===== config.mk =====
export PLATFORM = asap7
export DESIGN_NAME = acumulador_controlado_flat
export DESIGN_NICKNAME = d
export VERILOG_FILES = /design/src/rtl/acumulador_controlado_pkg.sv /design/src/rtl/acumulador_controlado_if.sv /design/src/rtl/acumulador_controlado_unidade_aritmetica.sv /design/src/rtl/acumulador_controlado.sv /design/src/flat_wrapper.sv
export SDC_FILE = /design/constraint.sdc
export NUM_CORES = 1
export LEC_CHECK = 0
export BUFFER_PORTS_ARGS = -buffer_cell BUFx2_ASAP7_75t_R
export CELL_PAD_IN_SITES_DETAIL_PLACEMENT = 0
export CELL_PAD_IN_SITES_GLOBAL_PLACEMENT = 1
export CORE_MARGIN = 1
export CORE_UTILIZATION = 43
export CORNER = TC
export DETAILED_ROUTE_END_ITERATION = 8
export PLACE_DENSITY = 0.85
export SETUP_SLACK_MARGIN = 40.0
export SLEW_MARGIN = 10
export SYNTH_ARGS = -nofsm -noshare
export SYNTH_HDL_FRONTEND = slang
export SYNTH_HIERARCHICAL = 1
export SYNTH_MINIMUM_KEEP_SIZE = 0
export SYNTH_SLANG_ARGS = --single-unit

===== constraint.sdc =====
# times in ps, capacitances in fF
create_clock -name clock -period 730 [get_ports clock]
set_clock_uncertainty 10 [all_clocks]
set_input_delay 36.5 -clock clock [delete_from_list [all_inputs] [get_ports clock]]
set_output_delay 36.5 -clock clock [all_outputs]
set_load 2 [all_outputs]

===== src/rtl/acumulador_controlado_pkg.sv =====
// rtl/acumulador_controlado_pkg.sv - shared types and constants for the accumulator and its adder
package acumulador_controlado_pkg;

    localparam int LARGURA_PADRAO = 5;

    typedef enum logic [0:0] {
        ACUMULANDO = 1'b0,
        ENTREGANDO = 1'b1
    } estado_t;

endpackage


===== src/rtl/acumulador_controlado_if.sv =====
// rtl/acumulador_controlado_if.sv - operand input and result output handshakes of the accumulator
interface acumulador_controlado_if
    import acumulador_controlado_pkg::*;
#(
    parameter int LARGURA = LARGURA_PADRAO
);
    logic               entrada_valida;
    logic               entrada_pronta;
    logic [LARGURA-1:0] dado;
    logic               subtrair;
    logic               saida_valida;
    logic               saida_pronta;
    logic [LARGURA-1:0] resultado;
    logic               carry;
    logic               estouro;

    modport master (
        output entrada_valida, dado, subtrair, saida_pronta,
        input  entrada_pronta, saida_valida, resultado, carry, estouro
    );

    modport slave (
        input  entrada_valida, dado, subtrair, saida_pronta,
        output entrada_pronta, saida_valida, resultado, carry, estouro
    );
endinterface


===== src/rtl/acumulador_controlado_unidade_aritmetica.sv =====
// rtl/acumulador_controlado_unidade_aritmetica.sv - combinational ripple-carry adder
module unidade_aritmetica
    import acumulador_controlado_pkg::*;
#(
    parameter int LARGURA = LARGURA_PADRAO
) (
    input  logic [LARGURA-1:0] a,
    input  logic [LARGURA-1:0] b,
    input  logic               cin,
    output logic [LARGURA-1:0] soma,
    output logic               cout
);
    logic [LARGURA:0] c;

    assign c[0] = cin;

    for (genvar i = 0; i < LARGURA; i++) begin : g_fa
        assign soma[i] = a[i] ^ b[i] ^ c[i];
        assign c[i+1]  = (a[i] & b[i]) | (c[i] & (a[i] ^ b[i]));
    end

    assign cout = c[LARGURA];
endmodule


===== src/rtl/acumulador_controlado.sv =====
// rtl/acumulador_controlado.sv - accumulates N operands (add/sub) then holds result with sticky flags
module acumulador_controlado
    import acumulador_controlado_pkg::*;
#(
    parameter int LARGURA     = LARGURA_PADRAO,
    parameter int N_OPERANDOS = 4
) (
    input  logic                     clock,
    input  logic                     reset,
    acumulador_controlado_if.slave   bus
);
    localparam int CW = $clog2(N_OPERANDOS + 1);
    localparam logic [CW-1:0] ULTIMO = CW'(N_OPERANDOS - 1);

    estado_t            estado;
    estado_t            proximo;
    logic [LARGURA-1:0] acc;
    logic [CW-1:0]      contador;
    logic               carry_r;
    logic               estouro_r;

    logic [LARGURA-1:0] b;
    logic [LARGURA-1:0] soma;
    logic               cout;
    logic               aceita;
    logic               entrega;
    logic               ovf_agora;

    // Subtraction is acc + ~dado + 1, so the adder's carry-in doubles as the "+1".
    assign b = bus.subtrair ? ~bus.dado : bus.dado;

    unidade_aritmetica #(.LARGURA(LARGURA)) u_soma (
        .a    (acc),
        .b    (b),
        .cin  (bus.subtrair),
        .soma (soma),
        .cout (cout)
    );

    assign aceita    = (estado == ACUMULANDO) && bus.entrada_valida;
    assign entrega   = (estado == ENTREGANDO) && bus.saida_pronta;
    assign ovf_agora = (acc[LARGURA-1] == b[LARGURA-1]) && (soma[LARGURA-1] != acc[LARGURA-1]);

    always_ff @(posedge clock) begin
        if (reset) begin
            estado <= ACUMULANDO;
        end else begin
            estado <= proximo;
        end
    end

    always_comb begin
        proximo = estado;
        case (estado)
            ACUMULANDO: if (aceita && (contador == ULTIMO)) proximo = ENTREGANDO;
            ENTREGANDO: if (bus.saida_pronta) proximo = ACUMULANDO;
            default:    proximo = ACUMULANDO;
        endcase
    end

    always_comb begin
        bus.entrada_pronta = 1'b0;
        bus.saida_valida   = 1'b0;
        case (estado)
            ACUMULANDO: bus.entrada_pronta = 1'b1;
            ENTREGANDO: bus.saida_valida   = 1'b1;
            default:    bus.entrada_pronta = 1'b0;
        endcase
    end

    // A completed delivery clears everything so the next batch starts from zero.
    always_ff @(posedge clock) begin
        if (reset || entrega) begin
            acc       <= '0;
            contador  <= '0;
            carry_r   <= 1'b0;
            estouro_r <= 1'b0;
        end else if (aceita) begin
            acc       <= soma;
            contador  <= contador + CW'(1);
            carry_r   <= carry_r | (bus.subtrair ? ~cout : cout);
            estouro_r <= estouro_r | ovf_agora;
        end
    end

    assign bus.resultado = acc;
    assign bus.carry     = carry_r;
    assign bus.estouro   = estouro_r;
endmodule

===== src/flat_wrapper.sv =====
// flat-port wrapper written by rule: the top's interface ports become plain ports
module acumulador_controlado_flat import acumulador_controlado_pkg::*;
#(
    parameter int LARGURA     = LARGURA_PADRAO,
    parameter int N_OPERANDOS = 4
)
  (clock, reset, bus_entrada_valida, bus_dado, bus_subtrair, bus_saida_pronta, bus_entrada_pronta, bus_saida_valida, bus_resultado, bus_carry, bus_estouro);
  acumulador_controlado_if #(.LARGURA(LARGURA)) bus_i ();
  input  logic clock;
  input  logic reset;
  input wire logic [$bits(bus_i.entrada_valida)-1:0] bus_entrada_valida;
  input wire logic [$bits(bus_i.dado)-1:0] bus_dado;
  input wire logic [$bits(bus_i.subtrair)-1:0] bus_subtrair;
  input wire logic [$bits(bus_i.saida_pronta)-1:0] bus_saida_pronta;
  output wire logic [$bits(bus_i.entrada_pronta)-1:0] bus_entrada_pronta;
  output wire logic [$bits(bus_i.saida_valida)-1:0] bus_saida_valida;
  output wire logic [$bits(bus_i.resultado)-1:0] bus_resultado;
  output wire logic [$bits(bus_i.carry)-1:0] bus_carry;
  output wire logic [$bits(bus_i.estouro)-1:0] bus_estouro;
  assign bus_i.entrada_valida = bus_entrada_valida;
  assign bus_i.dado = bus_dado;
  assign bus_i.subtrair = bus_subtrair;
  assign bus_i.saida_pronta = bus_saida_pronta;
  assign bus_entrada_pronta = bus_i.entrada_pronta;
  assign bus_saida_valida = bus_i.saida_valida;
  assign bus_resultado = bus_i.resultado;
  assign bus_carry = bus_i.carry;
  assign bus_estouro = bus_i.estouro;
  acumulador_controlado #(.LARGURA(LARGURA), .N_OPERANDOS(N_OPERANDOS)) u_core (.clock(clock), .reset(reset), .bus(bus_i));
endmodule

===== asap7_excerpts/config.mk =====
# Some lines of asap7/config.mk
# The design's config.mk overrides what is set with ?=.
export DONT_USE_CELLS          = *x1p*_ASAP7* *xp*_ASAP7*
export DONT_USE_CELLS          += SDF* ICG*
export PLACE_DENSITY ?= 0.60
export MIN_ROUTING_LAYER       ?= M2
export MIN_CLK_ROUTING_LAYER   ?= M4
export MAX_ROUTING_LAYER       ?= M7

===== asap7_excerpts/tech.lef =====
# Some lines of asap7/lef/asap7_tech_1x_201209.lef
LAYER M1
  TYPE ROUTING ;
  DIRECTION VERTICAL ;
  PITCH 0.036 ;
  WIDTH 0.018 ;
END M1
LAYER M2
  TYPE ROUTING ;
  DIRECTION HORIZONTAL ;
  WIDTH 0.018 ;
  PITCH 0.045 0.036 ;
END M2
LAYER M3
  TYPE ROUTING ;
  DIRECTION VERTICAL ;
  PITCH 0.036 ;
  WIDTH 0.018 ;
END M3
LAYER M4
  TYPE ROUTING ;
  DIRECTION HORIZONTAL ;
  PITCH 0.048 ;
  WIDTH 0.024 ;
END M4
LAYER M5
  TYPE ROUTING ;
  DIRECTION VERTICAL ;
  PITCH 0.048 ;
  WIDTH 0.024 ;
END M5
LAYER M6
  TYPE ROUTING ;
  DIRECTION HORIZONTAL ;
  PITCH 0.064 ;
  WIDTH 0.032 ;
END M6
LAYER M7
  TYPE ROUTING ;
  DIRECTION VERTICAL ;
  PITCH 0.064 ;
  WIDTH 0.032 ;
  TYPE ROUTING ;
  DIRECTION VERTICAL ;
END M7
# Some lines of asap7/lef/asap7sc7p5t_28_R_1x_220121a.lef
SITE asap7sc7p5t
  CLASS CORE ;
  SIZE 0.054 BY 0.270 ;
END asap7sc7p5t

===== asap7_excerpts/setRC.tcl =====
# Some lines of asap7/setRC.tcl
# kohm/um and fF/um, for estimates until the routed wires are extracted.
set_layer_rc -layer M2 -resistance 4.62311E-02 -capacitance 1.84542E-01
set_layer_rc -layer M3 -resistance 3.63251E-02 -capacitance 1.53955E-01
set_layer_rc -layer M4 -resistance 2.03083E-02 -capacitance 1.89434E-01
set_layer_rc -layer M5 -resistance 1.93005E-02 -capacitance 1.71593E-01
set_layer_rc -layer M6 -resistance 1.18619E-02 -capacitance 1.76146E-01
set_layer_rc -layer M7 -resistance 1.25311E-02 -capacitance 1.47030E-01
set_wire_rc -signal -resistance 3.23151E-02 -capacitance 1.73323E-01
set_wire_rc -clock -resistance 5.13971E-02 -capacitance 1.44549E-01

===== asap7_excerpts/cells.lib =====
/* An excerpt, not the whole library; the values are those that the flow read. Cells: for some kinds
   of gate, the type with the most instances after synthesis (run 1). It also covers part of the
   worst setup path after layout (run 1). Delay tables are given for some arcs of that path, cut to
   the rows and columns near its slews and loads. All files have the units and conditions of the
   first. Other cells, attributes and tables are omitted. */
/* asap7/lib/NLDM/asap7sc7p5t_INVBUF_RVT_TT_nldm_220122.lib.gz */
library (asap7sc7p5t_INVBUF_RVT_TT_nldm_211120) {
  delay_model : table_lookup;
  capacitive_load_unit (1,ff);
  leakage_power_unit : "1pW";
  time_unit : "1ps";
  voltage_unit : "1V";
  nom_temperature : 25;
  nom_voltage : 0.7;
  operating_conditions (PVT_0P7V_25C) {
    process : 1;
    temperature : 25;
    voltage : 0.7;
  }
  lu_table_template (delay_template_7x7_x1) {
    variable_1 : input_net_transition;
    variable_2 : total_output_net_capacitance;
  }
  cell (INVx3_ASAP7_75t_R) {
    area : 0.0729;
    leakage_power () {
      value : 153.476;
    }
    pin (Y) {
      direction : output;
      function : "!A";
      max_capacitance : 92.16;
      timing () {
        related_pin : "A";
        timing_sense : negative_unate;
        timing_type : combinational;
        cell_fall (delay_template_7x7_x1) {
          index_1 ("40, 80, 160");
          index_2 ("1.44, 2.88");
          values ( \
            "10.9016, 14.5221", \
            "14.0775, 19.1248", \
            "18.0532, 24.9279" \
          );
        }
      }
    }
    pin (A) {
      direction : input;
      capacitance : 1.76686;
    }
  }
}
/* asap7/lib/NLDM/asap7sc7p5t_OA_RVT_TT_nldm_211120.lib.gz */
library (asap7sc7p5t_OA_RVT_TT_nldm_211120) {
  lu_table_template (delay_template_7x7_x1) {
    variable_1 : input_net_transition;
    variable_2 : total_output_net_capacitance;
  }
  cell (OA31x2_ASAP7_75t_R) {
    area : 0.2187;
    pin (Y) {
      direction : output;
      function : "(A1 * B1) + (A2 * B1) + (A3 * B1)";
      max_capacitance : 92.16;
      timing () {
        related_pin : "A2";
        timing_sense : positive_unate;
        timing_type : combinational;
        cell_rise (delay_template_7x7_x1) {
          index_1 ("5, 10, 20");
          index_2 ("1.44, 2.88");
          values ( \
            "25.9342, 29.8794", \
            "27.3955, 31.3509", \
            "30.4807, 34.4155" \
          );
        }
      }
    }
    pin (A1) {
      direction : input;
      capacitance : 0.881756;
    }
    pin (A2) {
      direction : input;
      capacitance : 0.886317;
    }
    pin (A3) {
      direction : input;
      capacitance : 1.06364;
    }
    pin (B1) {
      direction : input;
      capacitance : 0.5018;
    }
  }
}
/* asap7/lib/NLDM/asap7sc7p5t_SEQ_RVT_TT_nldm_220123.lib */
library (asap7sc7p5t_SEQ_RVT_TT_nldm_220123) {
  lu_table_template (delay_template_7x7) {
    variable_1 : input_net_transition;
    variable_2 : total_output_net_capacitance;
  }
  cell (DFFHQNx1_ASAP7_75t_R) {
    area : 0.2916;
    leakage_power () {
      value : 229.737;
    }
    pin (QN) {
      direction : output;
      function : "IQN";
      max_capacitance : 46.08;
      timing () {
        related_pin : "CLK";
        timing_sense : non_unate;
        timing_type : rising_edge;
        cell_rise (delay_template_7x7) {
          index_1 ("20, 40");
          index_2 ("0.72, 1.44");
          values ( \
            "51.8696, 56.7494", \
            "57.2704, 62.1524" \
          );
        }
      }
    }
    pin (CLK) {
      direction : input;
      capacitance : 0.474736;
    }
    pin (D) {
      direction : input;
      capacitance : 0.558822;
    }
    ff (IQN,IQNN) {
      clocked_on : "CLK";
      next_state : "!D";
    }
  }
}
/* asap7/lib/NLDM/asap7sc7p5t_SIMPLE_RVT_TT_nldm_211120.lib.gz */
library (asap7sc7p5t_SIMPLE_RVT_TT_nldm_211120) {
  lu_table_template (delay_template_7x7_x1) {
    variable_1 : input_net_transition;
    variable_2 : total_output_net_capacitance;
  }
  cell (FAx1_ASAP7_75t_R) {
    area : 0.20412;
    leakage_power () {
      value : 212.189;
    }
    pin (CON) {
      direction : output;
      function : "(!A * !B) + (!A * !CI) + (!B * !CI)";
      max_capacitance : 46.08;
    }
    pin (SN) {
      direction : output;
      function : "(A * B * !CI) + (A * !B * CI) + (!A * B * CI) + (!A * !B * !CI)";
      max_capacitance : 46.08;
      timing () {
        related_pin : "CI";
        timing_sense : non_unate;
        timing_type : combinational;
        cell_rise (delay_template_7x7_x1) {
          index_1 ("10, 20");
          index_2 ("1.44, 2.88");
          values ( \
            "48.6914, 74.2647", \
            "51.8091, 77.2825" \
          );
        }
      }
    }
    pin (A) {
      direction : input;
      capacitance : 1.82696;
    }
    pin (B) {
      direction : input;
      capacitance : 1.99671;
    }
    pin (CI) {
      direction : input;
      capacitance : 1.49446;
    }
  }
}

Cells and area after synthesis (run 1), for the excerpt's cell types
{"lib_cell": "DFFHQNx1", "count": 11, "total_area_um2": 3.208}
{"lib_cell": "INVx3", "count": 10, "total_area_um2": 0.729}
{"lib_cell": "FAx1", "count": 5, "total_area_um2": 1.021}
{"lib_cell": "OA31x2", "count": 1, "total_area_um2": 0.219}
{"lib_cell": "types not in the excerpt (18)", "count": 48, "total_area_um2": 4.680}
{"lib_cell": "all cells", "count": 75, "total_area_um2": 9.856}

Slew, load and delay along the final worst setup path (run 1)
Loads are pin plus wire capacitance. Wire resistance can move a delay away from a plain table lookup.
{"block": "layout_launch", "path_type": "register -> register", "launch_clock_arrival_ps": 40.2}
{"lib_cell": "DFFHQNx1", "arc": "CLK to QN", "edges": "rise to rise", "wire_delay_in_ps": 0.0, "in_slew_ps": 21.0, "fanout": 1, "output_load_fF": 0.64, "arc_delay_ps": 51.6}
{"lib_cell": "INVx1", "arc": "A to Y", "edges": "rise to fall", "wire_delay_in_ps": 0.0, "in_slew_ps": 16.7, "fanout": 3, "output_load_fF": 3.18, "arc_delay_ps": 18.1}
{"lib_cell": "FAx1", "arc": "A to CON", "edges": "fall to rise", "wire_delay_in_ps": 0.2, "in_slew_ps": 25.4, "fanout": 1, "output_load_fF": 1.93, "arc_delay_ps": 34.9}
{"lib_cell": "INVx3", "arc": "A to Y", "edges": "rise to fall", "wire_delay_in_ps": 0.2, "in_slew_ps": 55.0, "fanout": 1, "output_load_fF": 1.55, "arc_delay_ps": 12.4}
{"lib_cell": "FAx1", "arc": "CI to CON", "edges": "fall to rise", "wire_delay_in_ps": 0.1, "in_slew_ps": 14.1, "fanout": 1, "output_load_fF": 1.79, "arc_delay_ps": 29.9}
{"lib_cell": "INVx3", "arc": "A to Y", "edges": "rise to fall", "wire_delay_in_ps": 0.1, "in_slew_ps": 50.9, "fanout": 1, "output_load_fF": 1.56, "arc_delay_ps": 12.1}
{"lib_cell": "FAx1", "arc": "CI to CON", "edges": "fall to rise", "wire_delay_in_ps": 0.1, "in_slew_ps": 13.6, "fanout": 1, "output_load_fF": 1.79, "arc_delay_ps": 29.8}
{"lib_cell": "INVx3", "arc": "A to Y", "edges": "rise to fall", "wire_delay_in_ps": 0.1, "in_slew_ps": 50.9, "fanout": 1, "output_load_fF": 1.55, "arc_delay_ps": 12.0}
{"lib_cell": "FAx1", "arc": "CI to CON", "edges": "fall to rise", "wire_delay_in_ps": 0.1, "in_slew_ps": 13.6, "fanout": 1, "output_load_fF": 1.84, "arc_delay_ps": 30.1}
{"lib_cell": "INVx3", "arc": "A to Y", "edges": "rise to fall", "wire_delay_in_ps": 0.1, "in_slew_ps": 51.6, "fanout": 1, "output_load_fF": 1.59, "arc_delay_ps": 12.2}
{"lib_cell": "FAx1", "arc": "CI to SN", "edges": "fall to rise", "wire_delay_in_ps": 0.1, "in_slew_ps": 13.9, "fanout": 1, "output_load_fF": 1.84, "arc_delay_ps": 56.8}
{"lib_cell": "INVx3", "arc": "A to Y", "edges": "rise to fall", "wire_delay_in_ps": 0.1, "in_slew_ps": 64.8, "fanout": 2, "output_load_fF": 1.74, "arc_delay_ps": 13.8}
{"lib_cell": "INVx1", "arc": "A to Y", "edges": "fall to rise", "wire_delay_in_ps": 0.1, "in_slew_ps": 16.3, "fanout": 2, "output_load_fF": 1.76, "arc_delay_ps": 15.2}
{"lib_cell": "AND4x1", "arc": "A to Y", "edges": "rise to rise", "wire_delay_in_ps": 0.1, "in_slew_ps": 19.8, "fanout": 1, "output_load_fF": 0.92, "arc_delay_ps": 31.2}
{"lib_cell": "OA31x2", "arc": "A2 to Y", "edges": "rise to rise", "wire_delay_in_ps": 0.0, "in_slew_ps": 16.7, "fanout": 1, "output_load_fF": 0.60, "arc_delay_ps": 27.2}
{"block": "layout_path_end", "arrival_ps": 428.9, "required_ps": 750.1, "path_slack_ps": 321.1}

==> results of run 1 <==
[area by class of cell]
cell class,instances,area share
Inverter,20,0.0948
Multi-Input combinational cell,42,0.428
Tap cell,34,0.0806
Sequential cell,11,0.261
Clock buffer,4,0.0237
Timing Repair Buffer,19,0.113
[power by group through the flow]
| stage | Sequential, mW | Clock [mW] | Combinational [mW] |
|---|---|---|---|
| finish | 0.0219 | 0.0118 | 0.0253 |
| global route | 0.0220 | 0.0128 | 0.0267 |
| CTS | 0.0219 | 0.0121 | 0.0255 |
| global placement | 0.0226 | 0 | 0.0250 |
| floorplan | 0.0226 | 0 | 0.0216 |
| detailed placement | 0.0227 | 0 | 0.0253 |
[tightest hold or removal path, cell delays in order]
cell and delay, ps:
BUFx2 13, BUFx2 18, AOI21x1 8
[timing repair]
item	4_1_cts	5_1_grt
setup buffers	0	0
resized for setup	0	0
hold endpoints to repair	1	0
hold buffers	1	0
[sequential cells by signal, summed over array words and instances (netlist names)]
name / count
u_core/bus.resultado: 5
u_core/estado: 1
u_core/bus.carry: 1
u_core/contador: 3
u_core/bus.estouro: 1
[how the worst min path moves through the flow]
stage / from / slack, ps / to
after floorplan: reset / 21 / u_core/estado$_SDFF_PP0_
after global placement: reset / 41 / u_core/estado$_SDFF_PP0_
after detailed placement: reset / 41 / u_core/estado$_SDFF_PP0_
after CTS: reset / 7 / u_core/estado$_SDFF_PP0_
after global routing: reset / 8 / u_core/estado$_SDFF_PP0_
final: reset / 9 / u_core/estado$_SDFF_PP0_
[cells by family (layout without fill, tap and decap cells)]
family          count (synthesis)  after routing  share of synthesized area
xor+xnor                        7              7                      0.115
buf+inv                        22             43                      0.141
simple gates                   19             19                      0.180
fa+ha+maj                       5              5                      0.104
compound gates                 11             11                      0.135
flops                          11             11                      0.325
[per-layer routing]
layer / vias to the layer above / part of all wire
M2: 339 / 0.40
M5: 0 / 0.081
M7: - / 0
M6: 0 / 0
M1: 258 / -
M4: 14 / 0.081
M3: 24 / 0.43
[layout by cell type (no fill, tap or decap), drive strengths merged]
| master | netlist | final |
|---|---|---|
| NOR2 | 1 | 1 |
| AND3 | 2 | 2 |
| XNOR2 | 1 | 1 |
| NAND2 | 4 | 4 |
| BUF | 2 | 23 |
| XOR2 | 6 | 6 |
| OA31 | 1 | 1 |
| AO21 | 2 | 2 |
| OAI21 | 1 | 1 |
| AND2 | 3 | 3 |
| FA | 5 | 5 |
| OR4 | 2 | 2 |
| NOR3 | 1 | 1 |
| AND4 | 1 | 1 |
| DFFHQN | 11 | 11 |
| INV | 20 | 20 |
| OA211 | 5 | 5 |
| AOI21 | 2 | 2 |
| OR2 | 5 | 5 |
[per-stage QoR]
| stage | power, mW | area [µm²] |
|---|---|---|
| 5_1_grt | 0.0614 | 12.3 |
| 3_5_place_dp | 0.0480 | 11.9 |
| 3_3_place_gp | 0.0477 | 11.9 |
| 6_report | 0.0590 | 12.3 |
| 2_1_floorplan | 0.0442 | 9.86 |
| 4_1_cts | 0.0595 | 12.3 |
==> impl_metrics.py, run 1 <==
metrics = {
    "synthesis": {
        "netlist_top_cells_count": "DFFHQNx1 (11), INVx1 (10), INVx3 (10)",
        "synthArstFlopShare": 0,
        "syn_nets": 90,
        "ys_warn_count": 34,
        "ys_types": 22,
        "ys.flop_type": "DFFHQNx1",
        "yosysTopAreaCell": "DFFHQNx1",
        "synth-seq-area-share": 0.325,
        "ys_ff_latch": 11,
        "synth_area_um2": 9.86,
        "synthCells": 75,
        "synth_top_area_frac": 0.325,
        "synthTopCellsByArea": "DFFHQNx1 (33%), FAx1 (10%), XOR2x2 (8.1%)",
        "syn_area_per_cell_um2": 0.131,
        "synth.most_common_cell": "DFFHQNx1",
    },
    "routing": {
        "route.vias.total": 635,
        "routed_wl_um": 149,
        "avgRoutedWirePerCell_um": 1.15,
        "route.m4.wl_um": 12,
        "wl_m2_um": 60,
        "wl_m3_um": 64,
        "route.detailed.drc": 0,
        "drtPass1Iterations": 2,
        "drtIter0Drc": 17,
        "postRouteAntennaNets": 0,
        "routed_via_density": 4.88,
    },
    "timing": {
        "fin_ws_ps": 321,
        "post-route-period-util": 0.560,
        "slew_violations": 0,
        "max_freq_mhz": 2450,
        "tightestPinTransition_ps": 71.9,
        "hold_viol": 0,
        "period_needed_ps": 409,
        "grt_setup_unrepaired": "no",
        "finalSetupViolations": 0,
        "slew_headroom": 0.775,
        "totalNegativeSetupSlack_ps": 0,
        "whs_ps": 8.52,
    },
    "pwr": {
        "ir_drop_v": 0.00131,
        "pwr-share-seq": 0.372,
        "clockPowerShare": 0.200,
        "intPower_mw": 0.0385,
        "comb_power_share": 0.429,
        "p_per_area_nw_per_um2": 4790,
        "power_switching_mw": 0.0204,
        "switching_share": 0.347,
        "power_leakage_nw": 9.38,
    },
    "worst_setup_path": {
        "r2r_end": "u_core/bus.estouro$_SDFFE_PP0P_",
        "cp_num_cells": 14,
        "cp_slowest_stage_delay_ps": 57,
        "cp.required_ps": 750,
        "cp-start-kind": "register",
        "crit_buf_inv": 7,
        "critPathCapture": "u_core/bus.estouro$_SDFFE_PP0P_",
        "setup.worst_path.class": "reg2reg",
        "r2r-start": "u_core/bus.resultado[0]$_SDFFE_PP0P_",
        "setup.worst_path.start": "u_core/bus.resultado[0]$_SDFFE_PP0P_",
        "worstPathCellList": "INVx1, FAx1, INVx3, FAx1, INVx3, FAx1, INVx3, FAx1, INVx3, FAx1, INVx3, INVx1, AND4x1, OA31x2",
        "arrival_ps": 429,
        "crit_family": "adder cells",
        "rrSetupSlack_ps": 321,
        "critPathCaptureType": "register",
        "slowest_stage": "FAx1",
        "critPathMaxFanout": 3,
        "rr_worst_depth": 14,
    },
    "die": {
        "die_w_um": 6.79,
        "die_h_um": 6.79,
        "core_um2": 21.8,
        "io_pins": 19,
        "rows": 17,
        "initial_core_util": 0.452,
        "die_area_um2": 46.1,
    },
    "layout": {
        "antennaDiodeCount": 0,
        "final_core_util": 0.564,
        "drive_gt1_frac": 0.552,
        "fin_cells": 130,
        "area_growth_pct": 24.9,
        "multi_input_area_um2": 5.26,
        "fillers": 119,
        "seq_area_um2": 3.21,
        "fin_nets": 112,
    },
    "cts": {
        "insertion_delay_ps": 41,
        "cts_max_path_buffers": 2,
        "clock-sinks": 11,
        "htreeDepth": 1,
        "cts_buffers": 3,
        "clockRootBuffer": "BUFx2",
        "clk_pin_slew_ps": 22,
        "cts_tree": "built",
    },
    "placement": {
        "dpl_worst_slack_ps": 278,
        "gp_congestion": 0.481,
        "numPlacedInstances": 125,
        "port_buffers": 18,
        "hpwlAfterDp_um": 115,
    },
    "grt": {
        "grtUsageTotal": 0.0477,
        "overflow": 0,
        "globalRoutem4Util": 0.0221,
        "grt_pass1_wl_um": 262,
        "grt_pass1_vias": 681,
        "grtUsagem3": 0.0865,
        "grt_start_max_net_pins": 12,
        "grt-busiest-layer": "M2",
        "grtUsagem2": 0.0961,
    },
    "status": {
        "status": "completed",
    },
    "worst_hold_path": {
        "min_path_type": "in2reg",
        "hold_depth": 3,
    },
    "run": {
        "drv_cap": 0,
    },
}
No activity file was read; power rests on OpenSTA's default activity.
==> inputs of run 2 (changes only) <==
- CORE_UTILIZATION: 43 -> 40
- PLACE_DENSITY: 0.85 -> 0.8
- clock period: 730 -> 380 ps (I/O delays scaled with it)
==> run 2 against run 1 <==
The flow now finishes with violations (setup timing). Final cell count increased by 6.9%. Routed wire length increased by 6.7%. Combinational power increased by 100%. Cell area increased by 5.5%. Sequential power increased by 93%. Sequential share of layout area decreased by 1.3 points. Maximum frequency increased by 2.0%. Flip-flop and latch count unchanged. Global-route usage decreased by 0.28 points. Critical path depth unchanged. Hold slack improved by 3.4 ps. First-iteration DRC count decreased by 71%.
==> impl_metrics.py, run 2 (synthesized netlist as in run 1, its figures left out) <==
metrics = {
    "status": {
        "status": "finished, violations left",
        "failed_checks": "setup timing",
    },
    "worst_setup_path": {
        "r2r_end": "u_core/bus.estouro$_SDFFE_PP0P_",
        "rr_worst_depth": 14,
        "crit_buf_inv": 7,
        "rrSetupSlack_ps": -21,
        "critPathCapture": "u_core/bus.estouro$_SDFFE_PP0P_",
        "setup.worst_path.class": "reg2reg",
        "slowest_stage": "FAx1",
        "worstPathCellList": "INVx2, FAx1, INVx3, FAx1, INVx3, FAx1, INVx3, FAx1, INVx3, FAx1, INVx3, INVx2, AND4x1, OA31x2",
        "setup.worst_path.start": "u_core/bus.resultado[0]$_SDFFE_PP0P_",
        "r2r-start": "u_core/bus.resultado[0]$_SDFFE_PP0P_",
        "critPathMaxFanout": 2,
        "cp_slowest_stage_delay_ps": 58,
        "critPathCaptureType": "register",
        "cp_num_cells": 14,
        "arrival_ps": 420,
        "cp.required_ps": 399,
        "cp-start-kind": "register",
        "crit_family": "adder cells",
    },
    "timing": {
        "fin_ws_ps": -20.9,
        "grt_setup_unrepaired": "yes",
        "slew_violations": 0,
        "hold_viol": 0,
        "totalNegativeSetupSlack_ps": -28.1,
        "period_needed_ps": 401,
        "slew_headroom": 0.775,
        "post-route-period-util": 1.06,
        "tightestPinTransition_ps": 72.1,
        "max_freq_mhz": 2490,
        "finalSetupViolations": 2,
    },
    "die": {
        "die_w_um": 6.96,
        "die_area_um2": 48.5,
        "io_pins": 19,
        "die_h_um": 6.96,
        "initial_core_util": 0.413,
        "rows": 18,
        "core_um2": 23.9,
    },
    "routing": {
        "postRouteAntennaNets": 0,
        "routed_wl_um": 159,
        "wl_m2_um": 58,
        "route.vias.total": 666,
        "drtIter0Drc": 5,
        "avgRoutedWirePerCell_um": 1.14,
        "routed_via_density": 4.79,
        "wl_m3_um": 79,
        "drtPass1Iterations": 2,
        "route.detailed.drc": 0,
        "route.m4.wl_um": 12,
    },
    "layout": {
        "drive_gt1_frac": 0.602,
        "antennaDiodeCount": 0,
        "largest_reg_flops": 5,
        "area_growth_pct": 31.7,
        "final_cell_mix": "BUFx2 (25), DFFHQNx1 (11), INVx3 (10)",
        "fin_nets": 119,
        "final_common_cell": "BUFx2",
        "multi_input_area_um2": 5.26,
        "fin_area_um2": 13.0,
        "fillers": 133,
        "fin_cells": 139,
        "seq_area_um2": 3.21,
    },
    "cts": {
        "insertion_delay_ps": 40,
        "clock-sinks": 11,
        "clk_pin_slew_ps": 22,
        "cts_max_path_buffers": 2,
        "cts_repair_resize_count": 0,
        "htreeDepth": 1,
        "cts_buffers": 3,
        "cts_tree": "built",
        "clockRootBuffer": "BUFx2",
    },
    "placement": {
        "gp_congestion": 0.464,
        "dpl_worst_slack_ps": -32.5,
        "hpwlAfterDp_um": 125,
        "port_buffers": 18,
        "placed_area_um2": 12.3,
        "numPlacedInstances": 130,
    },
    "worst_hold_path": {
        "min_path_type": "in2reg",
    },
    "grt": {
        "grt_pass1_vias": 702,
        "grt_start_max_net_pins": 12,
        "overflow": 0,
        "grtUsageTotal": 0.0449,
        "grt_pass1_wl_um": 281,
    },
    "pwr": {
        "clockPowerShare": 0.195,
        "power_leakage_nw": 10.2,
        "power_switching_mw": 0.0401,
        "comb_power_share": 0.441,
        "p_per_area_nw_per_um2": 8930,
        "ir_drop_v": 0.00323,
        "switching_share": 0.346,
        "intPower_mw": 0.0758,
        "pwr-share-seq": 0.364,
    },
    "run": {
        "drv_cap": 0,
    },
}
-- run 2: power by group through the flow --
stage / sequential (mW) / clock (mW) / combinational [mW]
3_5_place_dp: 0.0436 / 0 / 0.0501
6_report: 0.0422 / 0.0226 / 0.0511
4_1_cts: 0.0423 / 0.0228 / 0.0511
3_3_place_gp: 0.0435 / 0 / 0.0494
5_1_grt: 0.0424 / 0.0241 / 0.0534
2_1_floorplan: 0.0434 / 0 / 0.0421
-- run 2: how the worst min path moves through the flow --
stage                                start                  endpoint  slack, ps  depth (start not counted)
after CTS                 bus_saida_pronta  u_core/estado$_SDFF_PP0_         12                          4
after global placement               reset  u_core/estado$_SDFF_PP0_         23                          2
final                     bus_saida_pronta  u_core/estado$_SDFF_PP0_         12                          4
after floorplan                      reset  u_core/estado$_SDFF_PP0_          4                          1
after global routing      bus_saida_pronta  u_core/estado$_SDFF_PP0_         11                          4
after detailed placement             reset  u_core/estado$_SDFF_PP0_         24                          2
-- run 2: repair_timing --
action                                  CTS  global route
hold endpoints to repair                  1             0
setup buffers                             1             1
pin swaps                                 0             1
hold buffers                              3             0
endpoints found under the setup margin    3             4
-- run 2: layer usage --
metal  global-route usage  share of wire  vias to the layer above
M7                      0              0                        -
M6                      0              0                        0
M5                 0.0174          0.057                        0
M4                 0.0221          0.075                       15
M3                 0.0977           0.50                       34
M2                 0.0814           0.36                      345
M1                      -              -                      272
-- run 2: area by class of cell --
type | instances | area share
sequential | 11 | 0.247
tap | 36 | 0.0809
inverter | 20 | 0.0921
timing repair buffer | 26 | 0.152
clock buffer | 4 | 0.0225
multi-input combinational | 42 | 0.406
-- run 2: worst register-to-register path: stages, from the launching register on --
cell	delay (ps)
DFFHQNx1	56
INVx2	12
FAx1	30
INVx3	12
FAx1	31
INVx3	12
FAx1	30
INVx3	12
FAx1	30
INVx3	12
FAx1	58
INVx3	16
INVx2	11
AND4x1	29
OA31x2	27
-- run 2: per-stage QoR --
stage           util  power [mW]  hold WS (ps)
6_report       0.543       0.116          11.9
5_1_grt        0.543       0.120          11.0
4_1_cts        0.540       0.116          11.6
3_5_place_dp   0.515      0.0937          24.1
3_3_place_gp   0.515      0.0930          23.5
2_1_floorplan      -      0.0855          3.71
==> inputs of run 3 (changes only) <==
- BUFFER_PORTS_ARGS: -buffer_cell BUFx2_ASAP7_75t_R -> not set
- CELL_PAD_IN_SITES_DETAIL_PLACEMENT: 0 -> not set
- CELL_PAD_IN_SITES_GLOBAL_PLACEMENT: 1 -> not set
- CORE_UTILIZATION: 40 -> 60
- DONT_BUFFER_PORTS: not set -> 1
==> run 3 against run 2 <==
Via count decreased by 7.5%. Cell area decreased by 11%. Power increased by 3.8%. Die area decreased by 24%. Hold slack got worse by 3.5 ps. The flow still finishes with violations (setup timing). Critical endpoint unchanged. First-iteration DRC count decreased by 20%.
==> impl_metrics.py, run 3 (synthesized netlist as in run 1, its figures left out) <==
metrics = {
    "status": {
        "status": "finished, violations left",
        "failed_checks": "setup timing",
    },
    "pwr": {
        "p_per_area_nw_per_um2": 10400,
        "ir_drop_v": 0.00294,
        "power_leakage_nw": 8.95,
    },
    "timing": {
        "fin_ws_ps": -26.1,
        "slew_violations": 0,
        "tightestPinTransition_ps": 76.5,
        "post-route-period-util": 1.07,
        "max_freq_mhz": 2460,
        "hold_viol": 0,
        "slew_headroom": 0.761,
        "grt_setup_unrepaired": "yes",
        "whs_ps": 8.39,
        "period_needed_ps": 406,
        "finalSetupViolations": 2,
    },
    "routing": {
        "drtIter0Drc": 4,
        "route.detailed.drc": 0,
        "wl_m2_um": 49,
        "avgRoutedWirePerCell_um": 1.39,
        "routed_via_density": 5.45,
        "wl_m3_um": 80,
        "route.vias.total": 616,
        "drtPass1Iterations": 2,
        "routed_wl_um": 157,
        "route.m4.wl_um": 9,
        "postRouteAntennaNets": 0,
    },
    "grt": {
        "grtUsageTotal": 0.0584,
        "overflow": 0,
        "grt_start_max_net_pins": 12,
        "grt_pass1_wl_um": 258,
        "grt_pass1_vias": 666,
    },
    "placement": {
        "port_buffers": 0,
        "placed_area_um2": 10.7,
        "dpl_worst_slack_ps": -25.7,
        "gp_congestion": 0.507,
        "hpwlAfterDp_um": 120,
    },
    "cts": {
        "cts_tree": "built",
        "clockRootBuffer": "BUFx2",
        "insertion_delay_ps": 41,
        "cts_repair_resize_count": 0,
        "clk_pin_slew_ps": 24,
        "clock-sinks": 11,
        "htreeDepth": 1,
        "cts_max_path_buffers": 2,
        "cts_buffers": 3,
    },
    "worst_setup_path": {
        "cp-start-kind": "register",
        "critPathCaptureType": "register",
        "critPathMaxFanout": 2,
        "cp.required_ps": 401,
        "arrival_ps": 427,
        "setup.worst_path.class": "reg2reg",
    },
    "layout": {
        "area_growth_pct": 17.2,
        "final_cell_mix": "DFFHQNx1 (11), INVx3 (10), INVx1 (8)",
        "fin_nets": 101,
        "fin_area_um2": 11.5,
        "antennaDiodeCount": 0,
        "largest_reg_flops": 5,
        "final_core_util": 0.764,
        "multi_input_area_um2": 5.26,
        "fillers": 78,
        "drive_gt1_frac": 0.518,
        "seq_area_um2": 3.21,
        "final_common_cell": "DFFHQNx1",
    },
    "die": {
        "die_w_um": 6.05,
        "rows": 14,
        "initial_core_util": 0.652,
        "core_um2": 15.1,
        "die_area_um2": 36.6,
        "io_pins": 19,
        "die_h_um": 6.05,
    },
    "worst_hold_path": {
        "min_path_type": "in2reg",
    },
    "run": {
        "drv_cap": 0,
    },
}
run 3: changes by cell type in the layout (fill, tap and decap cells not counted):
cell / previous run / this run
BUFx10: 0 / 1
BUFx3: 5 / 4
BUFx2: 25 / 7
run 3: cell type report:
type / count / area share
well taps: 28 / 0.0707
multi-input cells: 42 / 0.456
flip-flops and latches: 11 / 0.278
clock buffers: 4 / 0.0366
repair buffers: 8 / 0.0556
inverters: 20 / 0.104
run 3: power breakdown:
| part | switching, mW | total, mW | internal (mW) |
|---|---|---|---|
| clock network | 0.0127 | 0.0318 | 0.0191 |
| logic | 0.0246 | 0.0463 | 0.0218 |
| registers | 0.00225 | 0.0422 | 0.0399 |
| total | 0.0395 | 0.120 | 0.0808 |
run 3: what timing repair did:
action                     CTS  global route
hold endpoints to repair     6             0
setup endpoints to repair    3             4
hold buffers                 4             0
setup buffers                1             1
run 3: worst max-delay path, cell delays in order, from the launching register on:
cell	delay (ps)
DFFHQNx1	56
INVx2	12
FAx1	31
INVx3	12
FAx1	31
INVx3	12
FAx1	30
INVx3	12
FAx1	30
INVx3	13
FAx1	58
INVx3	16
INVx2	12
AND4x1	31
OA31x2	28
run 3: worst paths after layout:
check,start,to,slack [ps],depth (start not counted)
max,u_core/bus.resultado[0]$_SDFFE_PP0P_,u_core/bus.estouro$_SDFFE_PP0P_,-26,14
min,bus_entrada_valida,u_core/contador[1]$_SDFFE_PP0P_,8,3
max reg2reg,u_core/bus.resultado[0]$_SDFFE_PP0P_,u_core/bus.estouro$_SDFFE_PP0P_,-26,14
min reg2reg,u_core/contador[1]$_SDFFE_PP0P_,u_core/contador[1]$_SDFFE_PP0P_,66,2
run 3: per-layer routing:
metal / global-route usage / part of all wire / vias to the layer above
M2: 0.0962 / 0.31 / 331
M6: 0 / 0 / 0
M4: 0.0203 / 0.057 / 18
M3: 0.128 / 0.51 / 31
M7: 0 / 0 / -
M1: - / - / 236
M5: 0.0417 / 0.11 / 0
run 3: metrics by stage:
stage / cells / power, mW / setup TNS [ps]
after detailed placement: 103 / 0.0882 / -35.2
after global routing: 113 / 0.124 / -70.2
after global placement: 103 / 0.0873 / -26.5
final: 113 / 0.120 / -36.7
after floorplan: 75 / 0.0855 / -20.9
after CTS: 112 / 0.120 / -34.5
